## config.mk

```make
export PLATFORM = asap7
export DESIGN_NAME = alu_result_disp
export DESIGN_NICKNAME = d
export VERILOG_FILES = /design/src/rtl/alu_result_disp.sv
export SDC_FILE = /design/constraint.sdc
export NUM_CORES = 1
export LEC_CHECK = 0
export BUFFER_PORTS_ARGS = -buffer_cell BUFx2_ASAP7_75t_R
export CAP_MARGIN = 20
export CORE_ASPECT_RATIO = 1.25
export CORE_MARGIN = 0.75
export CORE_UTILIZATION = 53
export CORNER = TC
export CTS_CLUSTER_SIZE = 14
export DETAILED_ROUTE_END_ITERATION = 8
export PLACE_DENSITY = 0.75
export SLEW_MARGIN = 20
export SYNTH_ARGS = -nofsm -noshare
export SYNTH_HDL_FRONTEND = slang
export SYNTH_SLANG_ARGS = --single-unit
```

## constraint.sdc

```tcl
# times in ps, capacitances in fF
create_clock -name clk -period 370 [get_ports clk]
set_input_delay 37 -clock clk [delete_from_list [all_inputs] [get_ports clk]]
set_output_delay 37 -clock clk [all_outputs]
set_load 1 [all_outputs]
```

## src/rtl/alu_result_disp.sv

```systemverilog
// alu_result_disp: consumer side of the 4-bit ALU result interface.
// Captures each result (res/car/of) with its opcode on a valid/ready
// handshake and scans it onto a shared active-low 4-digit 7-segment bus.
// Digit 0 = magnitude, digit 1 = sign, digit 2 = flags, digit 3 = opcode.
module alu_result_disp #(
    parameter int SCAN_DIV = 1000
) (
    input  logic       clk,
    input  logic       rst_n,
    input  logic [3:0] res,
    input  logic       car,
    input  logic       of,
    input  logic [2:0] ctrl,
    input  logic       res_valid,
    input  logic       freeze,
    output logic       res_ready,
    output logic [3:0] an,
    output logic [7:0] seg_out
);

    localparam int CW = (SCAN_DIV > 2) ? $clog2(SCAN_DIV) : 1;
    localparam logic [CW-1:0] CNT_LAST = CW'(SCAN_DIV - 1);

    // Segment patterns {dp,g,f,e,d,c,b,a}, active-low.
    function automatic logic [7:0] f_glyph(input logic [3:0] v);
        logic [7:0] g;
        case (v)
            4'h0:    g = 8'hC0;
            4'h1:    g = 8'hF9;
            4'h2:    g = 8'hA4;
            4'h3:    g = 8'hB0;
            4'h4:    g = 8'h99;
            4'h5:    g = 8'h92;
            4'h6:    g = 8'h82;
            4'h7:    g = 8'hF8;
            4'h8:    g = 8'h80;
            4'h9:    g = 8'h90;
            4'hA:    g = 8'h88;
            4'hB:    g = 8'h83;
            4'hC:    g = 8'hC6;
            4'hD:    g = 8'hA1;
            4'hE:    g = 8'h86;
            default: g = 8'h8E;
        endcase
        return g;
    endfunction

    logic [3:0]    r_res;
    logic          r_car;
    logic          r_of;
    logic [2:0]    r_ctrl;
    logic          r_have_data;
    logic [CW-1:0] r_cnt;
    logic [1:0]    r_idx;
    logic [3:0]    r_an;
    logic [7:0]    r_seg;

    logic          w_accept;
    logic [3:0]    w_res_cap;
    logic          w_car_cap;
    logic          w_of_cap;
    logic [2:0]    w_ctrl_cap;
    logic          w_have_cap;
    logic          w_signed;
    logic [3:0]    w_mag;
    logic          w_wrap;
    logic [7:0]    w_digit [4];
    logic [7:0]    w_seg_sel [4];

    assign res_ready = ~freeze;
    assign w_accept  = res_valid & ~freeze;

    // Data as it will be after this edge, so a digit registered on the
    // capture edge already reflects the newly accepted result.
    assign w_res_cap  = w_accept ? res  : r_res;
    assign w_car_cap  = w_accept ? car  : r_car;
    assign w_of_cap   = w_accept ? of   : r_of;
    assign w_ctrl_cap = w_accept ? ctrl : r_ctrl;
    assign w_have_cap = r_have_data | w_accept;

    // Opcodes 000/001 produce two's-complement results; 4'b1000 maps to 8.
    assign w_signed = (w_ctrl_cap[2:1] == 2'b00);
    assign w_mag    = w_res_cap[3] ? (~w_res_cap + 4'd1) : w_res_cap;

    assign w_digit[0] = w_signed ? f_glyph(w_mag) : f_glyph(w_res_cap);
    assign w_digit[1] = (w_signed && w_res_cap[3]) ? 8'hBF : 8'hFF;
    assign w_digit[2] = (w_car_cap ? 8'hC6 : 8'hFF) & (w_of_cap ? 8'h7F : 8'hFF);
    assign w_digit[3] = f_glyph({1'b0, w_ctrl_cap});

    // Every digit blanks until a first result has been accepted.
    generate
        for (genvar gi = 0; gi < 4; gi++) begin : g_blank
            assign w_seg_sel[gi] = w_have_cap ? w_digit[gi] : 8'hFF;
        end
    endgenerate

    assign w_wrap = (r_cnt == CNT_LAST);

    // Capture registers: load on handshake, otherwise hold.
    always_ff @(posedge clk or negedge rst_n) begin
        if (!rst_n) begin
            r_res       <= 4'd0;
            r_car       <= 1'b0;
            r_of        <= 1'b0;
            r_ctrl      <= 3'd0;
            r_have_data <= 1'b0;
        end else if (w_accept) begin
            r_res       <= res;
            r_car       <= car;
            r_of        <= of;
            r_ctrl      <= ctrl;
            r_have_data <= 1'b1;
        end
    end

    // Scan timing: dwell counter and digit index, independent of freeze.
    always_ff @(posedge clk or negedge rst_n) begin
        if (!rst_n) begin
            r_cnt <= '0;
            r_idx <= 2'd0;
        end else if (w_wrap) begin
            r_cnt <= '0;
            r_idx <= r_idx + 2'd1;
        end else begin
            r_cnt <= r_cnt + 1'b1;
        end
    end

    // Registered display outputs driven from the current digit index.
    always_ff @(posedge clk or negedge rst_n) begin
        if (!rst_n) begin
            r_an  <= 4'b1111;
            r_seg <= 8'hFF;
        end else begin
            r_an  <= ~(4'b0001 << r_idx);
            r_seg <= w_seg_sel[r_idx];
        end
    end

    assign an      = r_an;
    assign seg_out = r_seg;

endmodule

```

==> results of run 1 <==
## layout by cell type, fill, tap and decap left out, drive strengths merged, types with 6 or more instances in the layout
cell / netlist / routed
INV: 35 / 35
DFFASRHQN: 34 / 34
TIEHI: 1 / 34
BUF: 11 / 33
AO21: 20 / 20
NAND2: 18 / 18
OR3: 17 / 17
AND3: 16 / 16
AND2: 12 / 12
AND4: 11 / 11
OA21: 7 / 7
OR4: 6 / 6
## layout make-up
type	instances	area, sq um	share of cell area [%]
Clock buffer	7	0.773	2.09
Inverter	35	1.76	4.76
Multi-Input combinational cell	154	16.3	44.1
Sequential cell	34	12.9	34.8
Tap cell	64	1.87	5.04
Tie cell	34	1.49	4.02
Timing Repair Buffer	26	1.91	5.16
## worst max-delay path: cells and delay by family (launching register included)
family        cells  cell delay, ps
flops             1              82
simple gates      5             186
xor+xnor          1              34
## sequential cells by signal, indices dropped and copies added (netlist names)
signal and cells:
seg_out 8, an 4, r_idx 2, r_cnt 10, r_have_data 1, r_ctrl 3, r_car 1, r_of 1
r_res 4
## power by group
part           switching [W]  leakage [nW]   total, W  internal [W]
Clock              0.0000352         0.955  0.0000715     0.0000363
Sequential        0.00000446          5.97  0.0000993     0.0000948
Combinational      0.0000456          19.2  0.0000876     0.0000420
## logic make-up (layout without fill, tap and decap cells)
group | count (synthesis) | in the layout | synth area share (%)
simple gates | 92 | 92 | 26.8
compound gates | 52 | 52 | 18.9
buf+inv | 46 | 68 | 9.55
flops | 34 | 34 | 39.8
xor+xnor | 8 | 8 | 3.96
fa+ha+maj | 2 | 2 | 0.811
other cells | 1 | 34 | 0.135
## cell usage after synthesis (2+ instances only)
cell type / count
AO21x2: 3
AND3x1: 16
OR2x2: 5
OA211x2: 3
XNOR2x2: 5
AOI21x1: 5
OA33x2: 3
XOR2x2: 3
MAJx2: 2
AO221x1: 2
BUFx12f: 2
NOR2x1: 5
OA22x2: 2
OR4x1: 6
INVx2: 3
BUFx3: 2
AND4x1: 11
OA21x2: 7
BUFx2: 5
OR3x1: 17
AND2x2: 9
NAND2x1: 16
AO21x1: 17
OAI21x1: 5
NAND2x2: 2
INVx1: 29
AO211x2: 2
AND2x4: 3
DFFASRHQNx1: 34
## worst max path at each step
stage,from,to,cells past startpoint
finish,r_cnt[0],r_cnt[9],6
floorplan,r_cnt[0],r_cnt[9],6
global route,r_cnt[0],r_cnt[9],6
CTS,r_cnt[0],r_cnt[9],6
detailed placement,r_cnt[0],r_cnt[9],6
global placement,r_cnt[0],r_cnt[9],6
## stage by stage
| stage | hold slack [ps] | cell area (sq um) | worst slack (ps) | instances |
|---|---|---|---|---|
| 2_1_floorplan | 10.3 | 33.8 | 69.2 | 268 |
| 3_5_place_dp | 60.4 | 36.3 | 60.0 | 347 |
| 3_3_place_gp | 58.9 | 36.3 | 63.4 | 347 |
| 5_1_grt | 1.21 | 37.0 | 48.5 | 354 |
| 4_1_cts | 3.68 | 37.0 | 56.1 | 354 |
| 6_report | 4.37 | 37.0 | 55.6 | 354 |
## per-layer routing
metal | wire, um | vias to the layer above | GRT usage [%] | part of all wire [%]
M4 | 46 | 16 | 2.23 | 8.4
M3 | 293 | 113 | 18.4 | 53
M7 | 0 | - | 0 | 0
M1 | - | 880 | - | -
M5 | 15 | 0 | 2.96 | 2.7
M6 | 0 | 0 | 0 | 0
M2 | 193 | 1270 | 17.7 | 35
==> results by stage, run 1 <==
Floorplan:
- Pin placement for this block handled 26 I/O pins.
- The width of the die is between 8 and 9 um.
- After floorplanning, the core was sized to cover approximately 60 sq um.
- The initial core utilization is between 50% and 60%.
- The die span in y is a little over 10 um.
- In this run the core area contains 32 standard-cell rows.
- The floorplan step defined a die boundary enclosing between 80 and 90 sq um.

Yosys:
- For this run, the number of Yosys warnings is 1.
- The area share of the leading cell type in the synthesized netlist is about two fifths.
- The sequential element share of the synthesized area is between 30% and 40%.
- After synthesis the cells add up to around 32 sq um.
- Sorting the synthesized cells by area gives the leading types as DFFASRHQNx1 40%, AO21x1 4.6%, OR3x1 4.6%.
- Of all flip-flops after synthesis, the portion carrying an async set or reset was 100%.
- The register bit count reported by yosys is 34.
- The synthesized area per cell is 0.138 sq um.
- Counting every instance in the synthesized netlist gives between 200 and 250.
- In this run, distinct cell masters in the synthesized netlist total 40.
- The library cell occupying the most area in the post-synthesis netlist is DFFASRHQNx1.
- The most used flip-flop cell after synthesis is DFFASRHQNx1.

Drt:
- The detailed router placed 2279 vias in this run.
- For this block, the routed nets add up to 549 um of wire.
- The count of antenna-violating nets left after detailed routing is 0.
- After detailed routing, the number of vias per cell comes to ~6.4.
- After detailed routing, the number of remaining DRC violations is 0.
- Dividing the detail-routed wire length by the instance count gives ~1.6 um.
- After the first detailed-routing iteration, the DRC count stood at between 40 and 50.
- The pre-antenna-repair detailed-routing pass consisted of 2 iterations.

Worst setup path:
- Setup slack on the worst reg-to-reg path comes out at between 50 and 60 ps.
- The kind of start point of the critical path is a flip-flop.
- Along the worst path, the maximum fanout reaches 5.
- The required arrival time at the worst endpoint is between 400 and 500 ps.
- The most prevalent standard cell on the critical path is OR3x1.
- At the worst endpoint, the arrival time is about 360 ps.
- For this run, the slowest stage of the critical path takes 82 ps.
- STA classifies the critical path endpoint as a flip-flop.
- The signal on the critical path passes through OR4x1, OR3x1, OR3x1, OR2x2, XOR2x2, AND2x4.
- The endpoint of the worst register-to-register path is r_cnt[9].
- The critical path start-end classification is reg2reg.
- The depth of the most critical reg-to-reg path is 6.
- The slowest stage cell on the critical path is DFFASRHQNx1.
- The startpoint of the worst register-to-register path is r_cnt[0].

Clock network:
- The clock latency on the worst-skew pair is approximately 52 ps.
- The number of post-CTS setup repair buffers is 0.
- The clock drives 34 sinks.
- For this design, the CTS-stage hold fixing added 0 buffers.
- The clock-pin transition on the worst setup and hold timing paths is between 30 and 40 ps.
- The longest clock path from root to sink contains 2 buffers.
- The H-tree depth reported by CTS is 2.
- The post-cts sizing count is 0.
- The number of buffers added by the clock tree synthesis step is 5.
- The clock tree from TritonCTS is built.
- In this run the clock root is driven by a BUFx2.

Final layout:
- The utilization after layout is 61.5%.
- The number of nets in the layout is 303.
- From synthesis to final layout, the design area changed by 14.4%.
- The count of filler cells inserted in the layout is around 360.
- The antenna diode instance count is 0.
- The post-route netlist has between 30% and 40% of its cells at a drive strength greater than 1.

Global routing:
- The total congestion overflow after global routing is 0.
- The largest net degree at the start of global routing is 35.
- The first global-routing pass estimated between 900 and 1000 um of wire.
- The via count of the first global-routing pass was between 2000 and 2500.
- Global routing used 8.51% of the available tracks.

Min path:
- The number of cells on the worst hold path is 2.
- The worst hold path terminates at r_car.
- The worst hold path begins at car.
- The worst hold path belongs to the class in2reg.

Run:
- The number of maximum-capacitance constraint violations is 0.

Timing:
- Dividing the final minimum period by the clock period gives a little over four fifths.
- The post-route minimum period is ~310 ps.
- Setup violations remaining at the end of the flow were counted as 0.
- For this run, the top clock speed supported by timing is between 3000 and 4000 MHz.
- The setup TNS after final layout is 0 ps.
- The measured slew at the worst slew-check pin is around 170 ps.
- The max-slew violation count was 0.
- Across the routed clock network, the largest skew measured is between 5 and 6 ps.
- Setup repair after global routing left no endpoint under its margin.
- The number of hold violations in the final report is 0.
- The worst-case headroom to the max-slew limit is roughly 47%.

Power and ir drop:
- The power density over the cells is approximately 7000 nW/um^2.
- Power comes to 0.000258 W.
- Summed over all cells, the static leakage comes to roughly 26 nW.
- Across the VDD grid, the largest voltage drop is ~2200 uV.

Placed design:
- The count of port buffers added during placement is 25.
- The routability congestion estimate is roughly 0.54.
- The half-perimeter wire length after placement is roughly 430 um.

Outcome:
- The flow ran to the end, and the final reports show no timing, DRC or antenna violations.
(Power assumes the default switching activity.)
==> inputs of run 2 (changes only) <==
==> constraint.sdc (replaced) <==
# times in ps, capacitances in fF
create_clock -name clk -period 300 [get_ports clk]
set_input_delay 30 -clock clk [delete_from_list [all_inputs] [get_ports clk]]
set_output_delay 30 -clock clk [all_outputs]
set_load 1 [all_outputs]
==> results by stage, run 2 (same netlist as run 1, synthesis figures left out) <==
Timing:
- The final-report setup violation count is 0 (unchanged).
- The achievable clock frequency is 3480 MHz (+9.3%).
- The setup TNS after final layout is 0 ps (unchanged).
- The final cycle utilization of the critical path is 95.9% (+11 points).
- Setup repair after global routing left no endpoint under its margin.
- The worst-case headroom to the max-slew limit is 47.4% (about the same).
- The slack of the critical path came to 12.3 ps (-43.3 ps).
- The measured slew at the worst slew-check pin is 168 ps (+0.0760 ps).
- The post-route clock skew is 4.55 ps (-1.27 ps).
- The max-slew violation count is 0 (unchanged).
- The number of hold violations in the final report is 0 (unchanged).
- The post-route minimum period is 288 ps (-26.7 ps).

Clock network:
- The H-tree depth reported by CTS was 2 (unchanged).
- The clock net sink count is 34 (unchanged).
- The clock tree root driver cell is BUFx2.
- The number of buffers added to fix hold violations after cts is 1 (+1).
- The clock tree from TritonCTS is built.
- The clock latency on the worst-skew pair is 51 ps (-2 ps).
- The number of post-CTS setup repair buffers is 0 (unchanged).
- The clock-pin transition on the worst setup and hold timing paths is 31 ps (-3 ps).
- The post-cts sizing count is 0 (unchanged).
- The number of buffers added by the clock tree synthesis step is 5 (unchanged).
- The number of buffers on the longest clock path is 2 (unchanged).

Min path:
- The start point of the worst hold path is of.
- The tightest min-delay check is of the in2reg type.
- The worst min-delay path endpoint is r_of.
- The number of cells on the worst hold path is 4 (+2).

Drt:
- The detailed-route via count is 2269 (-0.44%).
- The first-pass iteration count of the detailed router was 2 (unchanged).
- The routed length on M3 is 315 um (+7.5%).
- The via density per instance is 6.22 (-3.4%).
- The number of remaining DRC errors is 0 (unchanged).
- The wire length on M4 is 43 um (-6.5%).
- The number of DRC markers after the initial detailed-route iteration came to 49 (+8.9%).
- The routed length on M2 is 206 um (+6.7%).
- The average routed wire per standard cell is 1.58 um (+1.8%).
- The total wire length is 576 um (+4.9%).
- The count of antenna-violating nets left after detailed routing came to 0 (unchanged).

Global routing:
- The via count of the first global-routing pass is 2126 (+2.6%).
- The total routing usage reported by global routing was 8.88% (+0.38 points).
- The global-route wire length before repair is 947 um (+3.4%).
- The total congestion overflow after global routing is 0 (unchanged).
- The largest net degree at the start of global routing is 35 (unchanged).

Worst setup path:
- The worst setup path is of the reg2reg kind.
- For this design, the slowest cell found on the critical path is DFFASRHQNx1.
- The signal on the critical path passes through OR4x1, OR3x1, OR3x1, OR2x2, XOR2x2, AND2x4.
- The biggest cell delay along the critical path came to 78 ps (-4 ps).
- The required arrival time at the worst endpoint is 339 ps (-72 ps).
- The kind of start point of the critical path is a flip-flop.
- The most prevalent standard cell on the critical path is OR3x1.
- The top fanout value on the critical path was 4 (-1).
- The startpoint identified for the worst register-to-register timing path is r_cnt[1].
- The slack of the worst reg-to-reg path is 12 ps (-43 ps).
- The arrival time of the worst setup path came to 326 ps (-29 ps).
- The type of element capturing the critical path is a flip-flop.
- The endpoint identified for the worst register-to-register timing path is r_cnt[9].
- The critical path starts at r_cnt[1].
- The depth of the most critical reg-to-reg path is 6 (unchanged).

Floorplan:
- The width of the die is 8.49 um (unchanged).
- The initial core utilization is 53.8% (unchanged).
- The standard-cell row count came to 32 (unchanged).
- The core region area is 60.2 sq um (unchanged).
- The I/O pin count is 26 (unchanged).
- The die footprint was 86.9 sq um (unchanged).
- The die span in y is 10.2 um (unchanged).

Final layout:
- Counting flops per register, the top entry is r_cnt.
- The area of the multi-input gates came to 16.3 sq um (unchanged).
- The count of filler cells inserted in the layout is 350 (-1.4%).
- The final instance area was 37.9 sq um (+2.4%).
- The fraction of final layout cells sized beyond drive strength 1 is 33.6% (+2.5 points).
- The storage element area is 12.9 sq um (unchanged).
- The antenna diode instance count is 0 (unchanged).
- The flip-flop count of the largest register after layout is 10 (unchanged).
- In the layout the commonest cells are 34 x DFFASRHQNx1, 34 x TIEHIx1, 33 x BUFx2.
- Compared with the post-synthesis result, the final layout area differs by 17.2%.
- The number of nets in the layout came to 313 (+3.3%).

Placed design:
- The routability congestion estimate came to 0.552 (+2.7%).
- The instance area at placement is 37.0 sq um (+1.9%).
- The count of port buffers added during placement is 25 (unchanged).
- The post-placement setup slack came to 16.3 ps (-43.7 ps).
- The half-perimeter wire length after placement was 454 um (+6.2%).

Power and ir drop:
- The leakage power of the design is 27.6 nW (+5.7%).
- The largest vdd supply drop is 1670 uV (-23%).
- The power density over the cells is 8440 nW/um^2 (+21%).

Run:
- The number of maximum-capacitance constraint violations came to 0 (unchanged).

Outcome:
- The run finished with clean final reports.
## run 2: changes by cell type in the layout (fill, tap and decap cells not counted)
cell    delta
BUFx3      +8
BUFx8      +1
BUFx10     -1
BUFx2      +3
## run 2: layout make-up
| type | instances | area share (%) |
|---|---|---|
| tie | 34 | 3.92 |
| multi-input combinational | 154 | 43.1 |
| sequential | 34 | 34.0 |
| timing repair buffer | 36 | 7.27 |
| tap | 64 | 4.92 |
| clock buffer | 8 | 2.15 |
| inverter | 35 | 4.65 |
## run 2: worst max-delay path: cells and delay by family, from the launching register on
family | cells | cell delay [ps]
and+or+nand+nor | 5 | 163
DFF | 1 | 78
xor gates and xnor gates | 1 | 34
## run 2: where the power goes
part	total (W)	internal [W]	switching, W	leakage (nW)
Sequential	0.000122	0.000117	0.00000548	5.97
Clock	0.0000875	0.0000452	0.0000423	0.955
Combinational	0.000110	0.0000531	0.0000570	20.7
## run 2: metrics by stage
step                      power, W  cells  hold slack, ps  utilization [%]
final                     0.000320    365            8.36             63.0
after global routing      0.000332    365            7.49             63.0
after CTS                 0.000321    364            2.04             62.9
after detailed placement  0.000236    355            60.4             61.4
after global placement    0.000234    355            60.7             61.4
after floorplan           0.000216    268            3.33                -
## run 2: per-layer routing
metal | GRT usage (%) | vias to the layer above | part of all wire [%]
M7 | 0 | - | 0
M6 | 0 | 0 | 0
M5 | 2.19 | 0 | 1.7
M4 | 1.98 | 15 | 7.5
M3 | 20.5 | 112 | 55
M2 | 18.1 | 1241 | 36
M1 | - | 901 | -
## run 2: how the worst max path moves through the flow
stage                    end  cells after the start
finish              r_cnt[9]                      6
floorplan           r_cnt[9]                      6
detailed placement  r_cnt[9]                      6
CTS                 r_cnt[9]                      6
global route        r_cnt[9]                      6
global placement    r_cnt[9]                      6
==> inputs of run 3 (changes only) <==
==> constraint.sdc (replaced) <==
# times in ps, capacitances in fF
create_clock -name clk -period 354 [get_ports clk]
set_input_delay 35.4 -clock clk [delete_from_list [all_inputs] [get_ports clk]]
set_output_delay 35.4 -clock clk [all_outputs]
set_load 1 [all_outputs]
==> results by stage, run 3 (same netlist as run 1, synthesis figures left out) <==
Min path:
- The tightest min-delay check is of the in2async type.

Floorplan:
- The initial core utilization was 53.8% (unchanged).
- The width of the die is 8.49 um (unchanged).
- The standard-cell row count is 32 (unchanged).
- The die span in y came to 10.2 um (unchanged).
- The die footprint was 86.9 sq um (unchanged).
- The core region area came to 60.2 sq um (unchanged).
- The I/O pin count came to 26 (unchanged).

Timing:
- The final-report setup violation count is 0 (unchanged).
- The number of hold violations in the final report was 0 (unchanged).
- The final cycle utilization of the critical path is 88.8% (-7.2 points).
- The achievable clock frequency was 3180 MHz (-8.4%).
- The setup TNS after final layout is 0 ps (unchanged).
- The worst-case headroom to the max-slew limit is 47.0% (-0.39 points).
- The post-route minimum period is 314 ps (+26.4 ps).
- The post-route clock skew came to 4.21 ps (-0.345 ps).
- The max-slew violation count came to 0 (unchanged).
- The measured slew at the worst slew-check pin was 169 ps (+1.25 ps).
- Setup repair after global routing left no endpoint under its margin.

Clock network:
- TritonCTS built the clock tree.
- The clock tree root driver cell is BUFx2.
- The number of post-CTS setup repair buffers is 0 (unchanged).
- The number of buffers added by the clock tree synthesis step is 5 (unchanged).
- The clock net sink count is 34 (unchanged).
- The number of buffers added to fix hold violations after cts came to 0 (-1).
- The clock latency on the worst-skew pair is 51 ps (about the same).
- The H-tree depth reported by CTS was 2 (unchanged).
- The clock-pin transition on the worst setup and hold timing paths is 31 ps (about the same).
- The number of buffers on the longest clock path was 2 (unchanged).
- The post-cts sizing count was 0 (unchanged).

Final layout:
- r_cnt holds more flip-flops than any other register.
- The fraction of final layout cells sized beyond drive strength 1 was 31.0% (-2.5 points).
- The final cell count without fillers is 354 (-3.0%).
- The antenna diode instance count came to 0 (unchanged).
- In the layout the commonest cells are 34 x DFFASRHQNx1, 34 x TIEHIx1, 30 x BUFx2.
- Relative to the synthesized area, the layout overhead comes to 14.4%.
- The number of nets in the layout is 303 (-3.2%).
- The flip-flop count of the largest register after layout is 10 (unchanged).

Worst setup path:
- The required arrival time at the worst endpoint is 393 ps (+54 ps).
- The critical path goes through OR4x1, OR3x1, OR3x1, OR2x2, XOR2x2, AND2x4.
- On the critical path the largest part of the delay comes from simple AND/OR/NAND/NOR gates.
- The worst path buffer plus inverter count is 0 (unchanged).
- The arrival time of the worst setup path is 353 ps (+27 ps).
- The critical path start-end classification is reg2reg.
- For this design, the slowest cell found on the critical path is DFFASRHQNx1.
- By instance count, the cell type seen most on the critical path is OR3x1.
- The top fanout value on the critical path is 5 (+1).
- The type of element capturing the critical path is a flip-flop.
- The biggest cell delay along the critical path is 81 ps (+3 ps).
- The kind of start point of the critical path is a flip-flop.

Placed design:
- The half-perimeter wire length after placement was 432 um (-4.9%).
- The placed instance count came to 347 (-2.3%).
- The count of port buffers added during placement is 25 (unchanged).
- The routability congestion estimate is 0.522 (-5.5%).

Global routing:
- The global-route wire length before repair is 911 um (-3.8%).
- The total routing usage reported by global routing is 8.54% (-0.34 points).
- The total congestion overflow after global routing is 0 (unchanged).
- The largest net degree at the start of global routing was 35 (unchanged).
- The via count of the first global-routing pass came to 2024 (-4.8%).

Run:
- The number of maximum-capacitance constraint violations was 0 (unchanged).

Outcome:
- The flow ran to the end, and the final reports show no timing, DRC or antenna violations.

Drt:
- The detailed-route via count is 2238 (-1.4%).
- The number of remaining DRC errors is 0 (unchanged).
- The first-pass iteration count of the detailed router was 4 (+2).
- The average routed wire per standard cell is 1.58 um (-0.11%).
- The number of DRC markers after the initial detailed-route iteration is 26 (-47%).
- The count of antenna-violating nets left after detailed routing is 0 (unchanged).
- The via density per instance is 6.32 (+1.7%).
- The total wire length is 558 um (-3.1%).

Power and ir drop:
- The largest vdd supply drop is 1980 uV (+18%).
- The leakage power of the design came to 26.2 nW (-5.4%).
- The power density over the cells is 7280 nW/um^2 (-14%).
[run 3: changes by cell type in the layout (fill, tap and decap cells not counted), sizes merged]
cell,delta
BUF,-11
[run 3: per-layer routing]
layer,vias to the layer above,GRT usage (%),share of wire [%],wire [um]
M7,-,0,0,0
M6,0,0,0,0
M5,0,2.45,2.2,12
M4,15,2.38,8.6,48
M3,129,18.6,54,301
M2,1214,18.0,35,195
M1,880,-,-,-
[run 3: area by class of cell]
type / count / area, sq um
clock buffer: 7 / 0.773
fill: 336 / 23.2
inverter: 35 / 1.76
multi-input combinational: 154 / 16.3
sequential: 34 / 12.9
tap: 64 / 1.87
tie: 34 / 1.49
timing repair buffer: 26 / 1.91
[run 3: through the flow]
| step | setup slack (ps) | power (W) | area [sq um] | utilization (%) | hold WS (ps) |
|---|---|---|---|---|---|
| 2_1_floorplan | 53.2 | 0.000183 | 33.8 | - | 8.73 |
| 3_3_place_gp | 46.8 | 0.000198 | 36.3 | 60.2 | 58.8 |
| 3_5_place_dp | 44.4 | 0.000198 | 36.3 | 60.2 | 60.1 |
| 4_1_cts | 40.9 | 0.000271 | 37.0 | 61.5 | 4.89 |
| 5_1_grt | 31.7 | 0.000279 | 37.0 | 61.5 | 2.40 |
| 6_report | 39.8 | 0.000270 | 37.0 | 61.5 | 4.20 |
[run 3: worst reg2reg max path, stage delays in order, from the launching register on]
cell and delay [ps]:
DFFASRHQNx1 81, OR4x1 57, OR3x1 44, OR3x1 40
OR2x2 29, XOR2x2 34, AND2x4 18
[run 3: path summary, 6_finish.rpt]
check                      startpoint  depth (start not counted)  slack, ps         end
hold reg to reg              r_cnt[0]                          0         62    r_cnt[0]
setup reg to reg             r_cnt[0]                          6         40    r_cnt[9]
setup / recovery             r_cnt[0]                          6         40    r_cnt[9]
hold / removal                  rst_n                          1          4    r_cnt[9]
max in group asynchronous       rst_n                          1        263  seg_out[0]
min in group clk                  car                          2          5       r_car
[run 3: power by group]
group | leakage (nW) | internal (W) | switching, W | total [W]
Clock | 0.955 | 0.0000380 | 0.0000358 | 0.0000738
Combinational | 19.2 | 0.0000439 | 0.0000483 | 0.0000922
Sequential | 5.97 | 0.0000991 | 0.00000452 | 0.000104
